===== src/rtl/uart_pkg.sv =====
// Shared UART line-level constants: control characters, printable range and tx_line states.
package uart_pkg;

   localparam logic [7:0] CHAR_NUL = 8'h00;
   localparam logic [7:0] CHAR_LF  = 8'h0A;
   localparam logic [7:0] CHAR_CR  = 8'h0D;

   localparam logic [7:0] PRINT_MIN_DEF = 8'h20;
   localparam logic [7:0] PRINT_MAX_DEF = 8'h7E;

   typedef enum logic [9:0] {
      ST_IDLE    = 10'b00_0000_0001,
      ST_FETCH   = 10'b00_0000_0010,
      ST_CHECK   = 10'b00_0000_0100,
      ST_SEND    = 10'b00_0000_1000,
      ST_WAIT    = 10'b00_0001_0000,
      ST_SEND_CR = 10'b00_0010_0000,
      ST_WAIT_CR = 10'b00_0100_0000,
      ST_SEND_LF = 10'b00_1000_0000,
      ST_WAIT_LF = 10'b01_0000_0000,
      ST_DONE    = 10'b10_0000_0000
   } tx_line_state_e;

   function automatic logic is_printable(input logic [7:0] c,
                                         input logic [7:0] lo,
                                         input logic [7:0] hi);
      return (c >= lo) && (c <= hi);
   endfunction

endpackage


===== src/rtl/rise_detect.sv =====
// Rising-edge detector on a level input; the history register resets to 1 so a level
// held high through reset never reads as an edge. Combinational edge, one register of history.
module rise_detect (
   input  logic clock,
   input  logic reset,
   input  logic level_i,
   output logic edge_o
);

   logic last_q;

   always_ff @(posedge clock) begin
      if (reset) begin
         last_q <= 1'b1;
      end else begin
         last_q <= level_i;
      end
   end

   assign edge_o = level_i && !last_q;

endmodule


===== src/rtl/tx_line.sv =====
// Streams a NUL-terminated line from line RAM to the UART byte engine, then CR/LF.
// One byte in flight; each byte waits for the UART's tx_done rising edge before the next fetch.
module tx_line
   import uart_pkg::*;
#(
   parameter bit         APPEND_CR = 1'b1,
   parameter logic [7:0] PRINT_MIN = PRINT_MIN_DEF,
   parameter logic [7:0] PRINT_MAX = PRINT_MAX_DEF
) (
   input  logic       clock,
   input  logic       reset,
   input  logic       start_i,
   input  logic [7:0] start_addr_i,
   output logic [7:0] addr_o,
   input  logic [7:0] rd_data_i,
   output logic [7:0] tx_data_o,
   output logic       tx_start_o,
   input  logic       tx_done_i,
   output logic       busy_o,
   output logic       tx_line_done_o,
   output logic       truncated_o
);

   tx_line_state_e state_q, state_d;
   logic [7:0] addr_q, addr_d;
   logic [7:0] base_q, base_d;
   logic [7:0] tx_data_q, tx_data_d;
   logic       tx_start_q, tx_start_d;
   logic       busy_q, busy_d;
   logic       done_q, done_d;
   logic       trunc_q, trunc_d;

   logic           tx_done_edge;
   logic           edge_ok;
   logic [7:0]     addr_inc;
   logic           wrap;
   logic           printable;
   tx_line_state_e eol_st;

   rise_detect u_done_edge (
      .clock   (clock),
      .reset   (reset),
      .level_i (tx_done_i),
      .edge_o  (tx_done_edge)
   );

   // An edge coinciding with our own tx_start pulse belongs to the previous byte.
   assign edge_ok   = tx_done_edge && !tx_start_q;
   assign addr_inc  = addr_q + 8'd1;
   assign wrap      = (addr_inc == base_q);
   assign printable = is_printable(rd_data_i, PRINT_MIN, PRINT_MAX);
   assign eol_st    = APPEND_CR ? ST_SEND_CR : ST_SEND_LF;

   always_ff @(posedge clock) begin
      if (reset) begin
         state_q    <= ST_IDLE;
         addr_q     <= 8'd0;
         base_q     <= 8'd0;
         tx_data_q  <= 8'd0;
         tx_start_q <= 1'b0;
         busy_q     <= 1'b0;
         done_q     <= 1'b0;
         trunc_q    <= 1'b0;
      end else begin
         state_q    <= state_d;
         addr_q     <= addr_d;
         base_q     <= base_d;
         tx_data_q  <= tx_data_d;
         tx_start_q <= tx_start_d;
         busy_q     <= busy_d;
         done_q     <= done_d;
         trunc_q    <= trunc_d;
      end
   end

   always_comb begin
      state_d = state_q;
      case (state_q)
         ST_IDLE:    if (start_i) state_d = ST_FETCH;
         ST_FETCH:   state_d = ST_CHECK;
         ST_CHECK: begin
            if (rd_data_i == CHAR_NUL)  state_d = eol_st;
            else if (!printable)        state_d = wrap ? eol_st : ST_FETCH;
            else                        state_d = ST_WAIT;
         end
         ST_WAIT:    if (edge_ok) state_d = wrap ? eol_st : ST_FETCH;
         ST_SEND_CR: state_d = ST_WAIT_CR;
         ST_WAIT_CR: if (edge_ok) state_d = ST_SEND_LF;
         ST_SEND_LF: state_d = ST_WAIT_LF;
         ST_WAIT_LF: if (edge_ok) state_d = ST_DONE;
         ST_DONE:    state_d = ST_IDLE;
         default:    state_d = ST_IDLE;
      endcase
   end

   always_comb begin
      addr_d     = addr_q;
      base_d     = base_q;
      tx_data_d  = tx_data_q;
      tx_start_d = 1'b0;
      busy_d     = busy_q;
      done_d     = 1'b0;
      trunc_d    = trunc_q;
      case (state_q)
         ST_IDLE: begin
            if (start_i) begin
               addr_d  = start_addr_i;
               base_d  = start_addr_i;
               busy_d  = 1'b1;
               trunc_d = 1'b0;
            end
         end
         ST_CHECK: begin
            if (rd_data_i == CHAR_NUL) begin
               // line ending handled by the next state
            end else if (!printable) begin
               if (wrap) trunc_d = 1'b1;
               else      addr_d  = addr_inc;
            end else begin
               tx_data_d  = rd_data_i;
               tx_start_d = 1'b1;
            end
         end
         ST_WAIT: begin
            if (edge_ok) begin
               if (wrap) trunc_d = 1'b1;
               else      addr_d  = addr_inc;
            end
         end
         ST_SEND_CR: begin
            tx_data_d  = CHAR_CR;
            tx_start_d = 1'b1;
         end
         ST_SEND_LF: begin
            tx_data_d  = CHAR_LF;
            tx_start_d = 1'b1;
         end
         ST_DONE: begin
            done_d = 1'b1;
            busy_d = 1'b0;
         end
         default: ;
      endcase
   end

   assign addr_o         = addr_q;
   assign tx_data_o      = tx_data_q;
   assign tx_start_o     = tx_start_q;
   assign busy_o         = busy_q;
   assign tx_line_done_o = done_q;
   assign truncated_o    = trunc_q;

endmodule


===== config.mk =====
export PLATFORM = ihp-sg13g2
export DESIGN_NAME = tx_line
export DESIGN_NICKNAME = d
export VERILOG_FILES = /design/src/rtl/uart_pkg.sv /design/src/rtl/rise_detect.sv /design/src/rtl/tx_line.sv
export SDC_FILE = /design/constraint.sdc
export NUM_CORES = 1
export LEC_CHECK = 0
export ABC_AREA = 1
export BUFFER_PORTS_ARGS = -buffer_cell sg13g2_buf_2
export CAP_MARGIN = 20
export CORE_MARGIN = 20
export CORE_UTILIZATION = 35
export CTS_CLUSTER_DIAMETER = 40
export DETAILED_ROUTE_END_ITERATION = 10
export SETUP_SLACK_MARGIN = 0.02
export SKIP_CTS_REPAIR_TIMING = 1
export SLEW_MARGIN = 0
export SYNTH_ARGS = -nofsm -noshare
export SYNTH_HDL_FRONTEND = slang
export SYNTH_HIERARCHICAL = 1
export SYNTH_SLANG_ARGS = --single-unit

===== constraint.sdc =====
create_clock -name clock -period 1.6 [get_ports clock]
set_clock_uncertainty 0.2 [all_clocks]
set_input_delay 0.24 -clock clock [delete_from_list [all_inputs] [get_ports clock]]
set_output_delay 0.24 -clock clock [all_outputs]
set_load 0.02 [all_outputs]

==> metrics.txt, run 1 <==
initial DRC count=roughly 130; CP max stage cell=dfrbpq_2; total power=3.77 mW; tap cells=0; height of the die=~150 µm; vias in the first global route=2161; status=finished, violations left; Worst VDD drop=between 10 and 15 mV; Cell variety after synth=30; first-pass GRT wire length=12500 µm; clock insertion delay at the later pin of the skew report=~0.23 ns; critical path type=reg -> reg; Syn Inst Count=approximately 300; most frequent CP cell=nand2_2; CTS tree=built; P per Cell Area=approximately 670 mW/mm²; GPL Wtd Cong=just under 0.5; RSZ-0062 raised after global routing=yes; antenna violations before repair=0; Peak Freq=between 500 and 600 MHz; die width=around 150 µm; area leader, netlist=dfrbpq_1; via count=between 2k and 2.5k; Max Root-Sink Buffers=2; HP Class=in -> reg; WP data arrival=~1.6 ns; Finished Layout Cells=roughly 470; post-synthesis sequential area ratio=0.455; final net count=480; FF+latch count, synth=38; Synth Area per Inst=around 13 µm²; Reg clk slew, reported paths=~0.050 ns; most frequent cells in the layout=buf_1 (58), nand2_1 (55), buf_2 (48), tiehi (38), inv_1 (36); synth warn=4; Final Slew Violations=0; CP required=1.51 ns; startpoint types=flip-flop; Hold WS=-0.00116 ns; Final WS setup=-0.0896 ns; # IOs=40; gr usage total=0.0512; CP peak stage delay=0.22 ns; via/cell ratio=between 4 and 5; max-fanout violation count=0; core box area=~0.011 mm²; area delta synth->final=38.3%; CTS sink count=38; port bufs=39; Hold Vio Cnt, Final=1; drt total wl=8570 µm; largest net degree at the start of global routing=9; post-synthesis cell area=around 0.0041 mm²; # diodes=0; Period Utilization, post-route=1.06; GR Overflow Total=0; number of max-cap violations=0; leakage=roughly 360 nW; filler instances=~680; Tmin final=roughly 1.7 ns; # H-tree levels=3; worst slew pin tran=between 0.2 and 0.25 ns; share of cells above drive strength 1=0.245; Finish-stage setup viols=11; CTS buffer count=9; CP Max Fanout=6; Placed Cells=417; DP HPWL=6450 µm; crit end category=flip-flop; top cells by area, synth=dfrbpq_1 (46%), nand2_1 (11%), a21oi_1 (7.1%); CTS root buffer=buf_4; Remaining DRCs=0; post-synth top area share=0.455; Initial Util=0.373; Die Footprint=between 0.02 and 0.025 mm²; crit path cell chain=nand3_1 > nor2_2 > nand2_2 > nor2_2 > nand2_1 > nand2_1 > nand2b_2 > nand2_1 > nor2_2 > nand2_2 > nand2_2 > nand2_2 > nand2_2 > buf_8 > nand2_1 > nor2b_1; Avg WL per Cell=roughly 18 µm; failing checks=hold timing, setup timing; ANT nets after route=0; drt pass-1 iters=4; Slew HR=0.911; row cnt=27; most common cell after layout, fill and taps aside=buf_1
-- layer usage --
layer   share of wire  wire length (µm)  vias to the layer above  global-route usage
Metal4          0.036               307                        0                   0
Metal3           0.40              3390                       47              0.0790
Metal1              -                 -                     1287                   -
Metal2           0.57              4870                      949               0.133
Metal5              0                 0                        -                   0
-- sequential cells by signal (all words and copies together), names as in the netlist --
register	cells
u_done_edge/last_q	1
tx_data_o	8
base_q	8
truncated_o	1
state_q	9
busy_o	1
addr_o	8
tx_line_done_o	1
tx_start_o	1
-- metrics by stage --
| stage | area [µm²] | setup WS, ns | TNS, ns | utilization |
|---|---|---|---|---|
| CTS | 5200 | -0.0861 | -0.628 | 0.474 |
| finish | 5660 | -0.0896 | -0.695 | 0.515 |
| detailed placement | 5020 | -0.0768 | -0.508 | 0.458 |
| global route | 5660 | -0.200 | -2.78 | 0.515 |
| floorplan | 4350 | 0.0404 | 0 | - |
| global placement | 5020 | -0.0193 | -0.0398 | 0.458 |
-- final timing paths --
path | startpoint | cells past startpoint | end | slack (ns)
min reg2reg | tx_data_o[7]$_SDFFE_PP0P_ | 1 | tx_data_o[7]$_SDFFE_PP0P_ | 0.09
min | start_addr_i[1] | 3 | base_q[1]$_SDFFE_PP0P_ | -0.001
max reg2reg | addr_o[1]$_SDFFE_PP0P_ | 16 | addr_o[3]$_SDFFE_PP0P_ | -0.09
max | addr_o[1]$_SDFFE_PP0P_ | 16 | addr_o[3]$_SDFFE_PP0P_ | -0.09
-- cell families after synthesis --
| logic type | after synthesis | synth area share |
|---|---|---|
| compound gates | 50 | 0.112 |
| mux | 1 | 0.00444 |
| simple gates | 161 | 0.343 |
| xor+xnor | 3 | 0.0107 |
| flops | 38 | 0.455 |
| buf+inv | 48 | 0.0715 |
| other cells | 2 | 0.00355 |
-- report_power, final --
| part | total [mW] | switching, mW | internal (mW) |
|---|---|---|---|
| registers | 1.70 | 0.116 | 1.58 |
| logic | 1.59 | 0.787 | 0.800 |
| clock network | 0.479 | 0.234 | 0.245 |
-- layout make-up --
type	instances	area (µm²)	share of cell area
sequential	38	1870	0.331
multi-input combinational	215	1980	0.350
clock inverter	2	10.9	0.00192
clock buffer	14	167	0.0295
tie	38	276	0.0488
inverter	42	250	0.0443
timing repair buffer	116	1100	0.194
-- cell usage after synthesis (all sizes together) --
library cell and n:
a21oi 32, xor2 1, and2 1, nor2b 12, mux2 1, and3 1
nor3 9, nand2 71, dfrbpq 38, xnor2 2, nand3 22, nor2 32
a21o 1, nand3b 4, buf 6, nand4 2, inv 42, tiehi 2
nand2b 4, nor4 3, o21ai 17
-- worst max-delay path, delay by kind of cell, from the launching register on --
family                 cells  cell delay (ns)
buffers and inverters      1             0.10
AND/OR/NAND/NOR           15             1.05
flip-flops                 1             0.22
Power figures use the tool's default switching activity.
==> inputs of run 2 (changes only) <==
- GPL_ROUTABILITY_DRIVEN: not set -> 0
- SKIP_LAST_GASP: not set -> 1
- SYNTH_HIERARCHICAL: 1 -> not set
==> metrics.txt, run 2 <==
status=finished, violations left (unchanged); failing checks=setup timing (was hold timing, setup timing); max-fanout violation count=0 (unchanged); critical register-to-register path startpoint=addr_o[1]$_SDFFE_PP0P_ (unchanged); dpl cell area=0.00486 mm² (was 0.00502 mm²); synth warn=1 (was 4); Slew HR=0.919 (was 0.911); gr usage total=0.0530 (was 0.0512); tap cells=0 (unchanged); DP HPWL=6450 µm (about the same); Die Footprint=0.0214 mm² (was 0.0219 mm²); antenna violations before repair=0 (unchanged); Endpoint, Worst Hold=tx_data_o[6]$_SDFFE_PP0P_ (was base_q[1]$_SDFFE_PP0P_); area delta synth->final=37.8% (was 38.3%); pre-CTS setup slack=-0.0357 ns (was -0.0768 ns); CTS buffer count=9 (unchanged); Syn Inst Count=290 (was 303); share of cells above drive strength 1=0.252 (was 0.245); drt total wl=8200 µm (was 8570 µm); CP Max Fanout=5 (was 6); clock insertion delay at the later pin of the skew report=0.23 ns (about the same); Synth Area per Inst=13.7 µm² (was 13.5 µm²); drt pass-1 iters=4 (unchanged); core box area=0.0108 mm² (was 0.0110 mm²); most common cell after layout, fill and taps aside=nand2_1 (was buf_1); Worst R2R Setup Slack=-0.03 ns (was -0.09 ns); Avg WL per Cell=18.8 µm (was 18.4 µm); # diodes=0 (unchanged); worst slew pin tran=0.203 ns (was 0.224 ns); largest family of logic cells by synthesized area=simple AND/OR/NAND/NOR gates (unchanged); Design Area, Final=0.00546 mm² (was 0.00566 mm²); post-route setup TNS=-0.153 ns (was -0.695 ns); Max Root-Sink Buffers=2 (unchanged); HP Start=rd_data_i[6] (was start_addr_i[1]); Metal2 wire length=4460 µm (was 4870 µm); crit end category=flip-flop (unchanged); most frequent cells in the layout=nand2_1 (50), buf_2 (44), buf_1 (43), tiehi (38), inv_1 (36) (was buf_1 (58), nand2_1 (55), buf_2 (48), tiehi (38), inv_1 (36)); # IOs=40 (unchanged); post-synth top area share=0.470 (was 0.455); post-synthesis sequential area ratio=0.470 (was 0.455); via count=2201 (was 2283); Reg clk slew, reported paths=0.05 ns (about the same); startpoint types=flip-flop (unchanged); area leader, netlist=dfrbpq_1 (unchanged); via/cell ratio=5.04 (was 4.91); port bufs=39 (unchanged); Worst VDD drop=7.47 mV (was 12.3 mV); final net count=452 (was 480); Compound-Gate Fraction of Synth Area=0.114 (was 0.112); die width=146 µm (was 148 µm); Final WS setup=-0.0297 ns (was -0.0896 ns); Cell variety after synth=29 (was 30); Finish-stage setup viols=8 (was 11); CTS root buffer=buf_4 (unchanged); routed wl Metal3=3500 µm (was 3390 µm); row cnt=27 (unchanged); Synth top cells by count=nand2_1 (58), dfrbpq_1 (38), inv_1 (37), nor2_1 (37), a21oi_1 (24) (was nand2_1 (60), dfrbpq_1 (38), inv_1 (38), a21oi_1 (32), nor2_1 (24)); # H-tree levels=3 (unchanged); Metal4 wire len=232 µm (was 307 µm); CTS sink count=38 (unchanged); Initial Util=0.366 (was 0.373); RSZ-0062 raised after global routing=yes (unchanged); Main synth FF type=dfrbpq_1 (unchanged); P per Cell Area=617 mW/mm² (was 666 mW/mm²); hold path cells=3 (unchanged); post-synthesis cell area=0.00396 mm² (was 0.00409 mm²); Final Slew Violations=0 (unchanged); max reg flops=9 (unchanged); Remaining DRCs=0 (unchanged); xor and xnor area share after synthesis=0.0110 (was 0.0107); Simple-Gate Fraction of Synth Area=0.331 (was 0.343); Hold Vio Cnt, Final=0 (was 1); most common cell in the netlist=nand2_1 (unchanged); Reg with most FFs=state_q (unchanged); vias in the first global route=2245 (was 2161); leakage=354 nW (was 356 nW); CP required=1.51 ns (about the same); number of max-cap violations=0 (unchanged); CTS tree=built (unchanged); GR Overflow Total=0 (unchanged); FF+latch count, synth=38 (unchanged); ANT nets after route=0 (unchanged); HP Class=in -> reg (unchanged); top cells by area, synth=dfrbpq_1 (47%), nand2_1 (11%), nor2_1 (6.8%) (was dfrbpq_1 (46%), nand2_1 (11%), a21oi_1 (7.1%)); Tmin final=1.63 ns (was 1.69 ns); post-synthesis mux area share=0 (was 0.00444); largest net degree at the start of global routing=9 (unchanged); height of the die=146 µm (was 148 µm); Peak Freq=614 MHz (was 592 MHz); critical path type=reg -> reg (unchanged); first-pass GRT wire length=12800 µm (was 12500 µm); initial DRC count=82 (was 134); Period Utilization, post-route=1.02 (was 1.06); WP data arrival=1.54 ns (was 1.60 ns); reg2reg end=addr_o[7]$_SDFFE_PP0P_ (was addr_o[3]$_SDFFE_PP0P_); FF-to-FF path depth=15 (was 16)
==> run 2: metal layers <==
layer,vias up,share of wire,track usage
Metal1,1216,-,-
Metal4,0,0.028,0
Metal2,954,0.54,0.135
Metal3,31,0.43,0.0834
Metal5,-,0,0
==> run 2: how the worst max path moves through the flow <==
stage | slack [ns] | startpoint | to
after floorplan | 0.03 | addr_o[0]$_SDFFE_PP0P_ | addr_o[2]$_SDFFE_PP0P_
after global placement | -0.04 | addr_o[0]$_SDFFE_PP0P_ | addr_o[7]$_SDFFE_PP0P_
after detailed placement | -0.04 | addr_o[1]$_SDFFE_PP0P_ | addr_o[7]$_SDFFE_PP0P_
after CTS | -0.05 | addr_o[1]$_SDFFE_PP0P_ | addr_o[5]$_SDFFE_PP0P_
after global routing | -0.19 | addr_o[1]$_SDFFE_PP0P_ | addr_o[2]$_SDFFE_PP0P_
final | -0.03 | addr_o[1]$_SDFFE_PP0P_ | addr_o[7]$_SDFFE_PP0P_
==> run 2: critical path, cell delays in order (launching register included) <==
cell      delay [ns]
dfrbpq_2        0.20
nand3_1         0.13
nor2_2          0.13
nand2_2         0.08
nor2_2          0.08
nand2_2         0.07
nand2_2         0.04
nand2_2         0.05
xnor2_1         0.11
nand2_2         0.05
nand2_2         0.06
nand2_2         0.07
nand2_2         0.09
nand2_1         0.05
nand2_1         0.05
nor2b_1         0.05
==> run 2: final cells by class <==
type | instances | area (µm²)
fill | 680 | 5370
clock inverter | 2 | 10.9
timing repair buffer | 100 | 1010
sequential | 38 | 1870
multi-input combinational | 207 | 1910
tie | 38 | 276
inverter | 38 | 214
clock buffer | 14 | 167
==> run 2: power breakdown <==
part,total (mW),switching [mW],internal (mW)
logic,1.23,0.665,0.563
clock network,0.478,0.233,0.245
registers,1.66,0.0997,1.56
==> run 2: through the flow <==
step                std cells  utilization  hold WS [ns]  total power, mW
finish                    437        0.504        0.0382             3.37
global route              437        0.504       0.00740             3.58
CTS                       417        0.465       -0.0259             3.15
detailed placement        401        0.449        0.0752             2.67
global placement          401        0.449        0.0771             2.65
floorplan                 327            -        0.0697             2.31
==> run 2: cell families after synthesis <==
logic type	Yosys count
xor gates and xnor gates	3
and+or+nand+nor	156
AOI/OAI and AO/OA	48
DFF	38
other	1
buffers and inverters	44
==> inputs of run 3 (changes only) <==
- CORE_ASPECT_RATIO: not set -> 1.5
==> metrics.txt, run 3 (synthesized netlist as in run 2, its figures left out) <==
status=finished, violations left (unchanged); failing checks=setup timing (unchanged); Initial Util=0.368 (was 0.366); CTS tree=built (unchanged); HP Class=in -> reg (unchanged); CP required=1.51 ns (about the same); reg2reg end=addr_o[5]$_SDFFE_PP0P_ (was addr_o[7]$_SDFFE_PP0P_); via count=2211 (was 2201); critical path type=reg -> reg (unchanged); max-fanout violation count=0 (unchanged); Die Footprint=0.0216 mm² (was 0.0214 mm²); Finish-stage setup viols=9 (was 8); share of cells above drive strength 1=0.220 (was 0.252); worst slew pin tran=0.205 ns (was 0.203 ns); Avg WL per Cell=19.5 µm (was 18.8 µm); Tmin final=1.69 ns (was 1.63 ns); Final Slew Violations=0 (unchanged); antenna violations before repair=0 (unchanged); vias in the first global route=2111 (was 2245); largest net degree at the start of global routing=9 (unchanged); startpoint types=flip-flop (unchanged); WP data arrival=1.61 ns (was 1.54 ns); Finished Layout Cells=436 (was 437); CTS buffer count=9 (unchanged); drt pass-1 iters=4 (unchanged); via/cell ratio=5.07 (was 5.04); area delta synth->final=35.7% (was 37.8%); tap cells=0 (unchanged); Endpoint, Worst Hold=tx_data_o[2]$_SDFFE_PP0P_ (was tx_data_o[6]$_SDFFE_PP0P_); FF-to-FF path depth=16 (was 15); critical register-to-register path startpoint=addr_o[0]$_SDFFE_PP0P_ (was addr_o[1]$_SDFFE_PP0P_); height of the die=170 µm (was 146 µm); # IOs=40 (unchanged); ANT nets after route=0 (unchanged); CTS root buffer=buf_4 (unchanged); CP Max Fanout=6 (was 5); DP HPWL=6580 µm (was 6450 µm); most frequent cells in the layout=nand2_1 (55), buf_1 (45), buf_2 (42), tiehi (38), inv_1 (36) (was nand2_1 (50), buf_2 (44), buf_1 (43), tiehi (38), inv_1 (36)); Remaining DRCs=0 (unchanged); max reg flops=9 (unchanged); storage element area=0.00187 mm² (unchanged); filler instances=684 (was 680); Max Root-Sink Buffers=2 (unchanged); Slew HR=0.918 (was 0.919); Hold Vio Cnt, Final=0 (unchanged); Worst R2R Setup Slack=-0.09 ns (was -0.03 ns); leakage=355 nW (was 354 nW); GR Overflow Total=0 (unchanged); final net count=456 (was 452); Core Util, Final=0.499 (was 0.504); P per Cell Area=607 mW/mm² (was 617 mW/mm²); drt total wl=8510 µm (was 8200 µm); number of max-cap violations=0 (unchanged); Worst VDD drop=47.3 mV (was 7.47 mV); HP Start=rd_data_i[2] (was rd_data_i[6]); post-route setup TNS=-0.584 ns (was -0.153 ns); total power=3.26 mW (was 3.37 mW); # H-tree levels=3 (unchanged); # diodes=0 (unchanged); die width=127 µm (was 146 µm); most common cell after layout, fill and taps aside=nand2_1 (unchanged); core box area=0.0108 mm² (about the same); Reg with most FFs=state_q (unchanged); hold path cells=3 (unchanged); crit end category=flip-flop (unchanged); gr usage total=0.0545 (was 0.0530); RSZ-0062 raised after global routing=yes (unchanged); first-pass GRT wire length=12800 µm (about the same); Final WS setup=-0.0905 ns (was -0.0297 ns); row cnt=33 (was 27); Placed Cells=403 (was 401); Reg clk slew, reported paths=0.04 ns (was 0.05 ns); CTS sink count=38 (unchanged); port bufs=39 (unchanged); initial DRC count=127 (was 82); Peak Freq=592 MHz (was 614 MHz); Period Utilization, post-route=1.06 (was 1.02); clock insertion delay at the later pin of the skew report=0.23 ns (about the same); Multi-input gate area=0.00187 mm² (was 0.00191 mm²)
-- run 3: worst max-delay path by stage --
stage                                         to              startpoint  cells after the start  slack, ns
after global routing      addr_o[7]$_SDFFE_PP0P_  addr_o[0]$_SDFFE_PP0P_                     16      -0.23
after CTS                 addr_o[7]$_SDFFE_PP0P_  addr_o[0]$_SDFFE_PP0P_                     13      -0.12
after detailed placement  addr_o[7]$_SDFFE_PP0P_  addr_o[0]$_SDFFE_PP0P_                     13      -0.10
final                     addr_o[5]$_SDFFE_PP0P_  addr_o[0]$_SDFFE_PP0P_                     16      -0.09
after floorplan           addr_o[2]$_SDFFE_PP0P_  addr_o[0]$_SDFFE_PP0P_                     13       0.03
after global placement    addr_o[3]$_SDFFE_PP0P_  addr_o[1]$_SDFFE_PP0P_                     13      -0.07
-- run 3: metal layers --
layer   vias to the layer above  track usage  wire length (µm)
Metal5                        -            0                 0
Metal4                        0      0.00109               190
Metal3                       34       0.0765              3350
Metal2                      959        0.150              4970
Metal1                     1218            -                 -
-- run 3: layout make-up --
| type | count | area share |
|---|---|---|
| sequential | 38 | 0.348 |
| multi-input combinational | 207 | 0.349 |
| clock buffer | 9 | 0.0243 |
| tie | 38 | 0.0513 |
| clock inverter | 2 | 0.00203 |
| inverter | 38 | 0.0398 |
| timing repair buffer | 104 | 0.185 |
-- run 3: worst max-delay path: stages (launching register included) --
cell and delay, ns:
dfrbpq_2 0.21, nand3_1 0.12, nor2_2 0.13, nand2_2 0.07, nor2_2 0.08, nand2_2 0.07, buf_1 0.08, nand3b_1 0.04
nand2_1 0.07, nor2_2 0.06, nand2_2 0.07, nand2_2 0.05, nand2_2 0.09, buf_1 0.09, nand3_1 0.04, nand2_1 0.05
nor2_1 0.05
-- run 3: per-stage QoR --
stage                     worst slack [ns]  hold WS (ns)  instance area, µm²
after CTS                           -0.119       -0.0671                4980
after global placement             -0.0690        0.0778                4840
after floorplan                     0.0274        0.0697                4230
after global routing                -0.226        0.0305                5370
final                              -0.0905        0.0415                5370
after detailed placement            -0.103        0.0772                4840
-- run 3: where the power goes --
group / switching, mW / internal (mW) / total (mW)
Sequential: 0.107 / 1.57 / 1.67
Clock: 0.222 / 0.210 / 0.432
Combinational: 0.652 / 0.503 / 1.15
Total: 0.981 / 2.28 / 3.26
